### config.mk
export PLATFORM = asap7
export DESIGN_NAME = pipei_fsm
export DESIGN_NICKNAME = d
export VERILOG_FILES = /design/src/rtl/pipei_pkg.sv /design/src/rtl/pipei_char_class.sv /design/src/rtl/pipei_fsm.sv
export SDC_FILE = /design/constraint.sdc
export NUM_CORES = 1
export LEC_CHECK = 0
export BUFFER_PORTS_ARGS = -buffer_cell BUFx2_ASAP7_75t_R
export CAP_MARGIN = 40
export CORE_AREA = 2 2 6.1 6.3
export CORNER = TC
export CTS_BUF_LIST = BUFx8_ASAP7_75t_R BUFx16f_ASAP7_75t_R
export DETAILED_ROUTE_END_ITERATION = 8
export DIE_AREA = 0 0 8.1 8.3
export PLACE_DENSITY = 0.49
export REMOVE_ABC_BUFFERS = 1
export SYNTH_ARGS = -nofsm -noshare
export SYNTH_HDL_FRONTEND = slang
export SYNTH_SLANG_ARGS = --single-unit
### constraint.sdc
# times in ps, capacitances in fF
create_clock -name clk -period 550 [get_ports clk]
set_clock_uncertainty 20 [all_clocks]
set_input_delay 27.5 -clock clk [delete_from_list [all_inputs] [get_ports clk]]
set_output_delay 27.5 -clock clk [all_outputs]
set_load 1 [all_outputs]
### src/rtl/pipei_pkg.sv
// pipei_pkg: state and character-class enums plus ASCII constants for pipei_fsm.
package pipei_pkg;
  typedef enum logic [2:0] {IDLE, OPND1, OPR, OPND2, MATCH} state_t;
  typedef enum logic [2:0] {SPACE, OPND, OP, EQ, OTHER} cls_t;
  localparam logic [7:0] CH_SPACE = 8'h20;
  localparam logic [7:0] CH_EQ    = 8'h3d;
  localparam logic [7:0] CH_PLUS  = 8'h2b;
  localparam logic [7:0] CH_MINUS = 8'h2d;
  localparam logic [7:0] CH_STAR  = 8'h2a;
  localparam logic [7:0] CH_SLASH = 8'h2f;
endpackage

### src/rtl/pipei_char_class.sv
// pipei_char_class: combinational ASCII classifier into SPACE/OPND/OP/EQ/OTHER.
module pipei_char_class
  import pipei_pkg::*;
(
  input  logic [7:0] c,
  output cls_t       cls
);
  logic opnd, op;
  always_comb begin
    opnd = (c >= 8'h30 && c <= 8'h39) || (c >= 8'h41 && c <= 8'h5a) || (c >= 8'h61 && c <= 8'h7a);
    op   = c == CH_PLUS || c == CH_MINUS || c == CH_STAR || c == CH_SLASH;
    cls  = c == CH_SPACE ? SPACE : opnd ? OPND : op ? OP : c == CH_EQ ? EQ : OTHER;
  end
endmodule

### src/rtl/pipei_fsm.sv
// pipei_fsm: recognises "operand op operand =" in a byte stream, spaces ignored.
// Define PIPEI_FSM_MULTI_DIGIT_EN to let consecutive operand characters form one operand.
module pipei_fsm
  import pipei_pkg::*;
#(
  parameter int CHAR_W = 8
) (
  input  logic              clk,
  input  logic              clr,
  input  logic [CHAR_W-1:0] in,
  output logic              out
);
`ifdef PIPEI_FSM_MULTI_DIGIT_EN
  localparam bit MULTI = 1'b1;
`else
  localparam bit MULTI = 1'b0;
`endif
  cls_t   cls;
  state_t st, nxt;
  pipei_char_class u_cls (.c(in), .cls(cls));
  // An unexpected operand restarts an expression; anything else unexpected drops to IDLE.
  always_comb begin
    nxt = IDLE;
    if (cls == SPACE) nxt = st == MATCH ? IDLE : st;
    else begin
      case (st)
        IDLE:    nxt = cls == OPND ? OPND1 : IDLE;
        OPND1:   nxt = cls == OP ? OPR : cls == OPND ? OPND1 : IDLE;
        OPR:     nxt = cls == OPND ? OPND2 : IDLE;
        OPND2:   nxt = cls == EQ ? MATCH : cls == OPND ? (MULTI ? OPND2 : OPND1) : IDLE;
        MATCH:   nxt = cls == OPND ? OPND1 : IDLE;
        default: nxt = IDLE;
      endcase
    end
  end
  always_ff @(posedge clk or posedge clr)
    if (clr) st <= IDLE;
    else st <= nxt;
  assign out = st == MATCH;
endmodule

==> metrics, run 1 <==
run status completed; Die W 8.10 um; CTS root buf BUFx8; Max Slew Vio Count 0; H-tree levels 1; initial cell density of the core 0.251; drt first pass iters 2; gr ovfl total 0; largest cells by area after synthesis DFFASRHQNx1 (28%), INVx1 (9.7%), AND3x1 (8.6%); Routed WL per cell 1.10 um; post-synthesis adder-cell area fraction 0; Worst EP required 554 ps; endpoint type of the worst setup path flop; worst-case reg-to-reg path depth 4; # setup viols final 0; xor/xnor share of the synthesized area 0; Num CTS Buffers 3; vias in the first global route 430; top routing layer used M5; max_cap viols 0; dpl cell area about 5.8 um^2; Largest Register st; CTS sink count 3; Largest regs st (3); Site Rows 15; WL M4 18 um; layout net count 67; hold_buf cts 2; HPWL Detailed between 80 and 90 um; FF-to-FF Start st[1]; Seq cells post-synth 3; starting DRC count in detailed routing 12; crit share post-route 0.442; compound-cell area share of the yosys netlist 0.258; max FFs per register 3; Port-buffer cells 10; M3 WL post-DR 38 um; chip height 8.30 um; largest net degree at the start of global routing 7; critical path type flop to flop; vias ~380; number of nets still failing antenna checks after routing 0; startpoint types flop; worst slack at placement 308 ps; Ports 11; Post-Syn Instances 38; worst vdd ir 1290 uV; Design Area, Final 6.47 um^2; first-pass GRT wire length about 180 um; worst slew pin tran between 60 and 70 ps; Layout area overhead 59.1%; Setup TNS 0 ps; RR Endpoint st[2]; later-pin clock latency in the skew report 40 ps; TritonCTS clock tree built; core area 16.2 um^2; Final Hold Fails 0; Yosys Warn Count 1; top cell type's share of synthesized area 0.280; sequential area share after synthesis 0.280; drt via density 4.43; Power Dens Cells 4860 nW/um^2; area leader, netlist DFFASRHQNx1; Fill cells 113; cts repair resizes 0; R2R setup slack 307 ps; crit path time final approximately 240 ps; crit path DAT 247 ps; ant diodes 0; Worst-path clk slew 9 ps; worst hold path class primary input to async pin; largest family of logic cells by synthesized area simple AND/OR/NAND/NOR gates; RSZ-0062 raised after global routing no; Post-CTS Repair Setup Buffers 0; achievable clock frequency about 4100 MHz; WL final 95 um; CP max FO 5; DRC 0; Avg Inst Size Synth approximately 0.11 um^2; Leak 4.49 nW; simple-gate share of the synthesized area 0.355; final worst slack about 310 ps; Tot Pwr 0.0315 mW; Mapped Area ~4.1 um^2; Tot GR Track Use 0.0215; die area a little under 70 um^2; RePlAce Congestion 0.505; wire length on M2 between 30 and 40 um; Slew HR 0.811; clk buf depth 2; share of cells above drive strength 1 0.339; Yosys cell types 18
[cells by family after synthesis]
group / count (synthesis)
and+or+nand+nor: 15
AOI/OAI and AO/OA: 10
DFF: 3
other: 1
buffers and inverters: 9
[cell type report]
class | instances | area, um^2 | share of cell area
multi-input cells | 25 | 2.49 | 0.385
flip-flops and latches | 3 | 1.14 | 0.176
repair buffers | 12 | 0.875 | 0.135
well taps | 30 | 0.875 | 0.135
clock buffers | 3 | 0.525 | 0.0811
inverters | 9 | 0.394 | 0.0608
tie cells | 3 | 0.131 | 0.0203
clock inverters | 1 | 0.0437 | 0.00676
[report_power, final]
part           internal [mW]  switching [mW]
sequential           0.00404        0.000332
clock                 0.0186         0.00405
combinational        0.00219         0.00224
total                 0.0249         0.00663
[metal layers]
layer,GRT usage,vias to the layer above
M1,-,167
M7,0,-
M6,0,0
M2,0.0332,192
M3,0.0367,16
M4,0.0246,6
M5,0.0137,0
[how the worst max path moves through the flow]
stage,startpoint,to,depth (start not counted),slack (ps)
floorplan,st[1],st[2],4,316
global placement,st[1],st[2],4,311
detailed placement,st[1],st[2],4,308
CTS,st[1],st[2],4,307
global route,st[1],st[2],4,300
finish,st[1],st[2],4,307
[per-stage QoR]
stage               instances  hold WS [ps]  utilization
floorplan                  40         -6.96            -
global placement           80          11.5        0.356
detailed placement         80          11.1        0.356
CTS                        86          1.51        0.400
global route               86          3.33        0.400
finish                     86          1.35        0.400
[cells in the mapped netlist (all sizes together)]
cell type,number
INV,9
AO21,5
AND3,4
AND5,3
DFFASRHQN,3
NOR2,3
AND2,1
AOI21,1
AOI22,1
NAND2,1
OA211,1
OA21,1
OAI21,1
OR3,1
OR4,1
OR5,1
TIEHI,1
[layout by cell type (no fill, tap or decap), types with 3 or more instances in the layout]
master and count:
TIEHIx1 3, AND5x1 3, AO21x1 4, BUFx8 3, BUFx2 12, INVx1 10, DFFASRHQNx1 3, AND3x1 4
NOR2x1 3
[worst max-delay path: stages (launching register included)]
cell and delay [ps]:
DFFASRHQNx1 75, INVx1 28, AND5x1 44, AND5x1 42
AO21x2 18
No activity file was read; power rests on OpenSTA's default activity.
==> run 2: changes to the inputs <==
--- a/config.mk
+++ b/config.mk
@@ -5,6 +5,7 @@
 export SDC_FILE = /design/constraint.sdc
 export NUM_CORES = 1
 export LEC_CHECK = 0
+export ABC_AREA = 1
 export BUFFER_PORTS_ARGS = -buffer_cell BUFx2_ASAP7_75t_R
 export CAP_MARGIN = 40
 export CORE_AREA = 2 2 6.1 6.3
@@ -12,7 +13,7 @@
 export CTS_BUF_LIST = BUFx8_ASAP7_75t_R BUFx16f_ASAP7_75t_R
 export DETAILED_ROUTE_END_ITERATION = 8
 export DIE_AREA = 0 0 8.1 8.3
-export PLACE_DENSITY = 0.49
+export PLACE_DENSITY = 0.59
 export REMOVE_ABC_BUFFERS = 1
 export SYNTH_ARGS = -nofsm -noshare
 export SYNTH_HDL_FRONTEND = slang
==> constraint.sdc (replaced) <==
# times in ps, capacitances in fF
create_clock -name clk -period 245 [get_ports clk]
set_clock_uncertainty 20 [all_clocks]
set_input_delay 12.25 -clock clk [delete_from_list [all_inputs] [get_ports clk]]
set_output_delay 12.25 -clock clk [all_outputs]
set_load 1 [all_outputs]
==> run 2 against run 1 <==
First-iteration DRC count down 100%. Combinational power increased to 4.0 times the previous value. Maximum frequency up 21%. Worst hold slack got worse by 0.46 ps. Final cell count grew 19%. Worst setup slack got worse by 260 ps.
==> metrics, run 2 <==
area of the multi-input gates 3.88 um^2 (+56%); commonest cells after routing, fill and taps aside BUFx2 (15), INVx1 (10), NOR2x1 (8), NAND2x1 (5); Largest Register st; Yosys Warn Count 1 (unchanged); Max Slew Vio Count 0 (unchanged); drt first pass iters 1 (-1); worst hold path class primary input to async pin; HPWL Detailed 94.4 um (+13%); Ports 11 (unchanged); chip height 8.30 um (unchanged); simple-gate share of the synthesized area 0.462 (+0.107); starting DRC count in detailed routing 0 (-12); compound-cell area share of the yosys netlist 0.232 (-0.0257); largest cells by area after synthesis DFFASRHQNx1 (20%), NOR2x1 (13%), AOI21x1 (8.4%); post-synthesis adder-cell area fraction 0 (unchanged); Design Area, Final 8.21 um^2 (+27%); achievable clock frequency 4980 MHz (+21%); Tot GR Track Use 0.0219 (+0.000420); Yosys cell types 19 (+1); Leak 6.02 nW (+34%); Slew HR 0.868 (+0.0572); Power Dens Cells 9670 nW/um^2 (+99%); DRC 0 (unchanged); register area 1.14 um^2 (unchanged); Site Rows 15 (unchanged); TritonCTS clock tree built; cts repair resizes 0 (unchanged); Seq cells post-synth 3 (unchanged); crit share post-route 0.820 (+0.378); top cell type's share of synthesized area 0.204 (-0.0759); ant diodes 0 (unchanged); Mapped Area 5.58 um^2 (+37%); startpoint types flop; worst slew pin tran 42.1 ps (-18.3 ps); sequential area share after synthesis 0.204 (-0.0759); clk buf depth 2 (unchanged); later-pin clock latency in the skew report 40 ps (about the same); top-count cell post-synth INVx1; crit path time final 201 ps (-42.4 ps); first-pass GRT wire length 187 um (+3.9%); dpl cell area 7.28 um^2 (+26%); max_cap viols 0 (unchanged); CTS sink count 3 (unchanged); FFs w/ async S/R, synth 1.00 (unchanged); share of cells above drive strength 1 0.375 (+0.0357); worst-case reg-to-reg path depth 4 (unchanged); crit path DAT 203 ps (-44 ps); top_reg_cell synth DFFASRHQNx1; largest family of logic cells by synthesized area simple AND/OR/NAND/NOR gates; gr ovfl total 0 (unchanged); layout net count 83 (+24%); Worst-path clk slew 9 ps (about the same); # setup viols final 0 (unchanged); xor/xnor share of the synthesized area 0 (unchanged); run status completed; worst hold slack 0.892 ps (-0.462 ps); number of nets still failing antenna checks after routing 0 (unchanged); vias in the first global route 490 (+14%); most common cell after layout, fill and taps aside BUFx2; Port-buffer cells 10 (unchanged); Worst EP required 247 ps (-306 ps); critical path type flop to flop; Post-Syn Instances 51 (+34%); Setup TNS 0 ps (unchanged); Commonest cells post-synth INVx1 (9), NOR2x1 (8), NAND2x1 (5), AOI21x1 (4), OAI21x1 (4); Die W 8.10 um (unchanged); area leader, netlist DFFASRHQNx1; Tot Pwr 0.0794 mW (+150%); endpoint type of the worst setup path flop; Largest regs st (3); largest net degree at the start of global routing 5 (-2); WL final 110 um (+16%); CP max FO 4 (-1); Avg Inst Size Synth 0.109 um^2 (+2.3%); die area 67.2 um^2 (unchanged); H-tree levels 1 (unchanged); RePlAce Congestion 0.482 (-4.5%); vias 487 (+28%); Routed WL per cell 1.08 um (-2.4%); Fill cells 98 (-13%); drt via density 4.77 (+7.8%); Post-CTS Repair Setup Buffers 0 (unchanged); Layout area overhead 47.0%; worst vdd ir 4310 uV (+230%); max FFs per register 3 (unchanged); Final Hold Fails 0 (unchanged); core area 16.2 um^2 (unchanged); RSZ-0062 raised after global routing no; Num CTS Buffers 3 (unchanged); CTS root buf BUFx8; initial cell density of the core 0.345 (+0.0937)
[run 2: changes by cell type after synthesis, sizes merged, moves of 3 or more]
cell	delta
AOI21	+3
AND5	-3
OAI21	+3
NAND2	+5
NOR2	+5
[run 2: what timing repair did]
item                                    CTS  global route
hold buffers                              5             0
hold endpoints to repair                  6             0
endpoints found under the setup margin    0             0
[run 2: metal layers]
layer,routed length (um),GRT usage,up-vias
M1,-,-,201
M5,12,0.0212,0
M2,35,0.0368,248
M6,0,0,0
M4,7,0.00600,10
M7,0,0,-
M3,55,0.0441,28
[run 2: cells by family after synthesis]
family | count (synthesis)
DFF | 3
AOI/OAI and AO/OA | 12
other | 1
and+or+nand+nor | 24
buffers and inverters | 11
[run 2: area by class of cell]
cell class / instances / share of cell area
Multi-Input combinational cell: 36 / 0.472
Sequential cell: 3 / 0.139
Timing Repair Buffer: 15 / 0.133
Tap cell: 30 / 0.107
Clock buffer: 3 / 0.0639
Inverter: 11 / 0.0639
Tie cell: 3 / 0.0160
Clock inverter: 1 / 0.00533
[run 2: worst paths after layout]
kind                       startpoint     to  slack, ps
setup / recovery                st[0]  st[2]         44
hold / removal                    clr  st[2]        0.9
setup reg to reg                st[0]  st[2]         44
hold reg to reg                 st[0]  st[0]         62
max in group asynchronous         clr  st[1]        189
min in group clk                in[6]  st[2]          2
[run 2: power breakdown]
part           total [mW]  internal [mW]  switching (mW)  leakage (nW)
Sequential         0.0108         0.0100        0.000787         0.449
Clock              0.0506         0.0418         0.00882         0.742
Combinational      0.0179        0.00758          0.0103          4.83
Total              0.0794         0.0594          0.0200          6.02
[run 2: critical path, stage by stage (launching register included)]
cell and delay (ps):
DFFASRHQNx1 66, INVx1 31, AND4x1 39, NAND3x1 13, AOI21x1 13
[run 2: through the flow]
stage	utilization	std cells	worst slack [ps]
3_3_place_gp	0.450	93	44.5
4_1_cts	0.507	102	44.1
2_1_floorplan	-	53	50.4
5_1_grt	0.507	102	39.2
3_5_place_dp	0.450	93	41.8
6_report	0.507	102	44.0
==> run 3: changes to the inputs <==
--- a/config.mk
+++ b/config.mk
@@ -13,7 +13,7 @@
 export CTS_BUF_LIST = BUFx8_ASAP7_75t_R BUFx16f_ASAP7_75t_R
 export DETAILED_ROUTE_END_ITERATION = 8
 export DIE_AREA = 0 0 8.1 8.3
-export PLACE_DENSITY = 0.59
+export PLACE_DENSITY = 0.61
 export REMOVE_ABC_BUFFERS = 1
 export SYNTH_ARGS = -nofsm -noshare
 export SYNTH_HDL_FRONTEND = slang
==> constraint.sdc (replaced) <==
# times in ps, capacitances in fF
create_clock -name clk -period 169 [get_ports clk]
set_clock_uncertainty 20 [all_clocks]
set_input_delay 8.45 -clock clk [delete_from_list [all_inputs] [get_ports clk]]
set_output_delay 8.45 -clock clk [all_outputs]
set_load 1 [all_outputs]
==> run 3 against run 2 <==
The run now ends with setup timing unresolved. Flip-flop and latch count unchanged. Power is 52% higher. Non-clock buffer count up 11. Final cell count grew 11%. Critical endpoint is now out. Largest cell class unchanged. Largest power group unchanged.
==> metrics, run 3 (synthesis gave the netlist of run 2 again) <==
run status finished, violations left; failing checks setup timing; Buf/Inv on CP 2 (+1); achievable clock frequency around 5300 MHz; die area 67.2 um^2 (unchanged); layout net count 94 (+13%); TritonCTS clock tree built; crit path time final 190 ps; CTS root buf BUFx8; # setup viols final 4 (+4); Worst EP required 141 ps (-107 ps); drt via density 4.44 (-7.0%); crit path DAT 162 ps (-41 ps); vias in the first global route 530 (+8.2%); post-route insts no fill 113 (+11%); Port-buffer cells 10 (unchanged); register area 1.14 um^2 (unchanged); max FFs per register 3 (unchanged); CP max FO 3 (-1); RePlAce Congestion 0.466 (-3.4%); worst-case reg-to-reg path depth 4 (unchanged); critical path type flop to primary output; most common cell after layout, fill and taps aside BUFx2; worst vdd ir 4300 uV (-0.45%); Num CTS Buffers 3 (unchanged); Largest regs st (3); chip height 8.30 um (unchanged); gr ovfl total 0 (unchanged); Worst-path clk slew 9 ps (about the same); DRC 0 (unchanged); Post-CTS Repair Setup Buffers 0 (unchanged); worst slew pin tran 40.4 ps (-1.73 ps); wire length on M2 42 um (+20%); core area 16.2 um^2 (unchanged); Ports 11 (unchanged); Slew HR 0.874 (+0.00542); WL final 122 um (+11%); worst hold path class primary input to flop; later-pin clock latency in the skew report 40 ps (about the same); Routed WL per cell 1.08 um (+0.11%); Final Hold Fails 0 (unchanged); Fill cells 115 (+17%); max_cap viols 0 (unchanged); CP cell instances BUFx3, AND3x1, BUFx3; M3 WL post-DR 61 um (+11%); first-pass GRT wire length 221 um (+18%); commonest cells after routing, fill and taps aside BUFx2 (15), BUFx3 (10), INVx1 (8), NOR2x1 (8), NAND2x1 (5); Power Dens Cells 13000 nW/um^2 (+35%); crit share post-route 1.13; Max Slew Vio Count 0 (unchanged); RSZ-0062 raised after global routing yes; Crit path depth 3 (-1); startpoint types flop; initial cell density of the core 0.345 (unchanged); share of cells above drive strength 1 0.482 (+0.107); endpoint type of the worst setup path primary output; HPWL Detailed 103 um (+9.2%); drt first pass iters 2 (+1); starting DRC count in detailed routing 11 (+11); largest net degree at the start of global routing 5 (unchanged); final worst slack -21.2 ps (-65.2 ps); Design Area, Final 9.26 um^2 (+13%); Leak 7.72 nW (+28%); WL M4 3 um (-57%); Setup TNS -69.6 ps (-69.6 ps); number of nets still failing antenna checks after routing 0 (unchanged); slowest CP cell DFFASRHQNx1; Die W 8.10 um (unchanged); CTS sink count 3 (unchanged); Top delay family on crit path flip-flops; dpl cell area 8.21 um^2 (+13%); H-tree levels 1 (unchanged); Tot GR Track Use 0.0252 (+0.00323); ant diodes 0 (unchanged); Site Rows 15 (unchanged); Placed Instances 103 (+11%); Largest Register st; worst hold path depth 5; worst slack at placement -24.1 ps (-65.9 ps); most frequent CP cell BUFx3; Worst path max stage delay 58 ps (-9 ps); Core Util, Final 0.572 (+0.0649); area of the multi-input gates 3.88 um^2 (unchanged); Tot Pwr 0.121 mW (+52%); Layout area overhead 65.8%; clk buf depth 2 (unchanged); worst hold slack 0.0223 ps (-0.870 ps); vias 502 (+3.1%)
==> run 3: cell count changes in the layout (fill, tap and decap cells not counted) <==
cell,delta
BUFx3,+10
INVx1,-2
INVx2,+2
BUFx6f,+1
==> run 3: power breakdown <==
part | total, mW | internal, mW | switching (mW)
Combinational | 0.0318 | 0.0154 | 0.0164
Sequential | 0.0155 | 0.0146 | 0.000925
Clock | 0.0732 | 0.0606 | 0.0126
Total | 0.121 | 0.0906 | 0.0300
==> run 3: timing repair <==
item,in CTS,in global routing
gates resized for setup,1,2
endpoints found under the setup margin,4,4
hold endpoints to repair,4,0
pin swaps,1,1
hold buffers,6,0
==> run 3: path summary, 6_finish.rpt <==
check / startpoint / to / slack [ps]
max in group asynchronous: clr / st[2] / 99
worst min-delay path: in[3] / st[1] / 0.02
worst min register to register: st[0] / st[0] / 65
min in group asynchronous: clr / st[1] / 14
worst max register to register: st[0] / st[2] / -17
worst max-delay path: st[1] / out / -21
==> run 3: per-layer routing <==
layer	up-vias	share of wire	track usage
M4	13	0.025	0.00420
M3	14	0.50	0.0478
M6	0	0	0
M7	-	0	0
M1	223	-	-
M2	252	0.34	0.0481
M5	0	0.12	0.0236
==> run 3: worst min-delay path: stages <==
cell	delay, ps
BUFx2	16
BUFx6f	16
OAI21x1	9
AOI21x1	13
OAI21x1	9
==> run 3: area by class of cell <==
class | instances | area share
inverter | 11 | 0.0598
tie | 3 | 0.0142
clock inverter | 1 | 0.00472
multi-input combinational | 36 | 0.419
timing repair buffer | 26 | 0.228
sequential | 3 | 0.123
clock buffer | 3 | 0.0567
tap | 30 | 0.0945
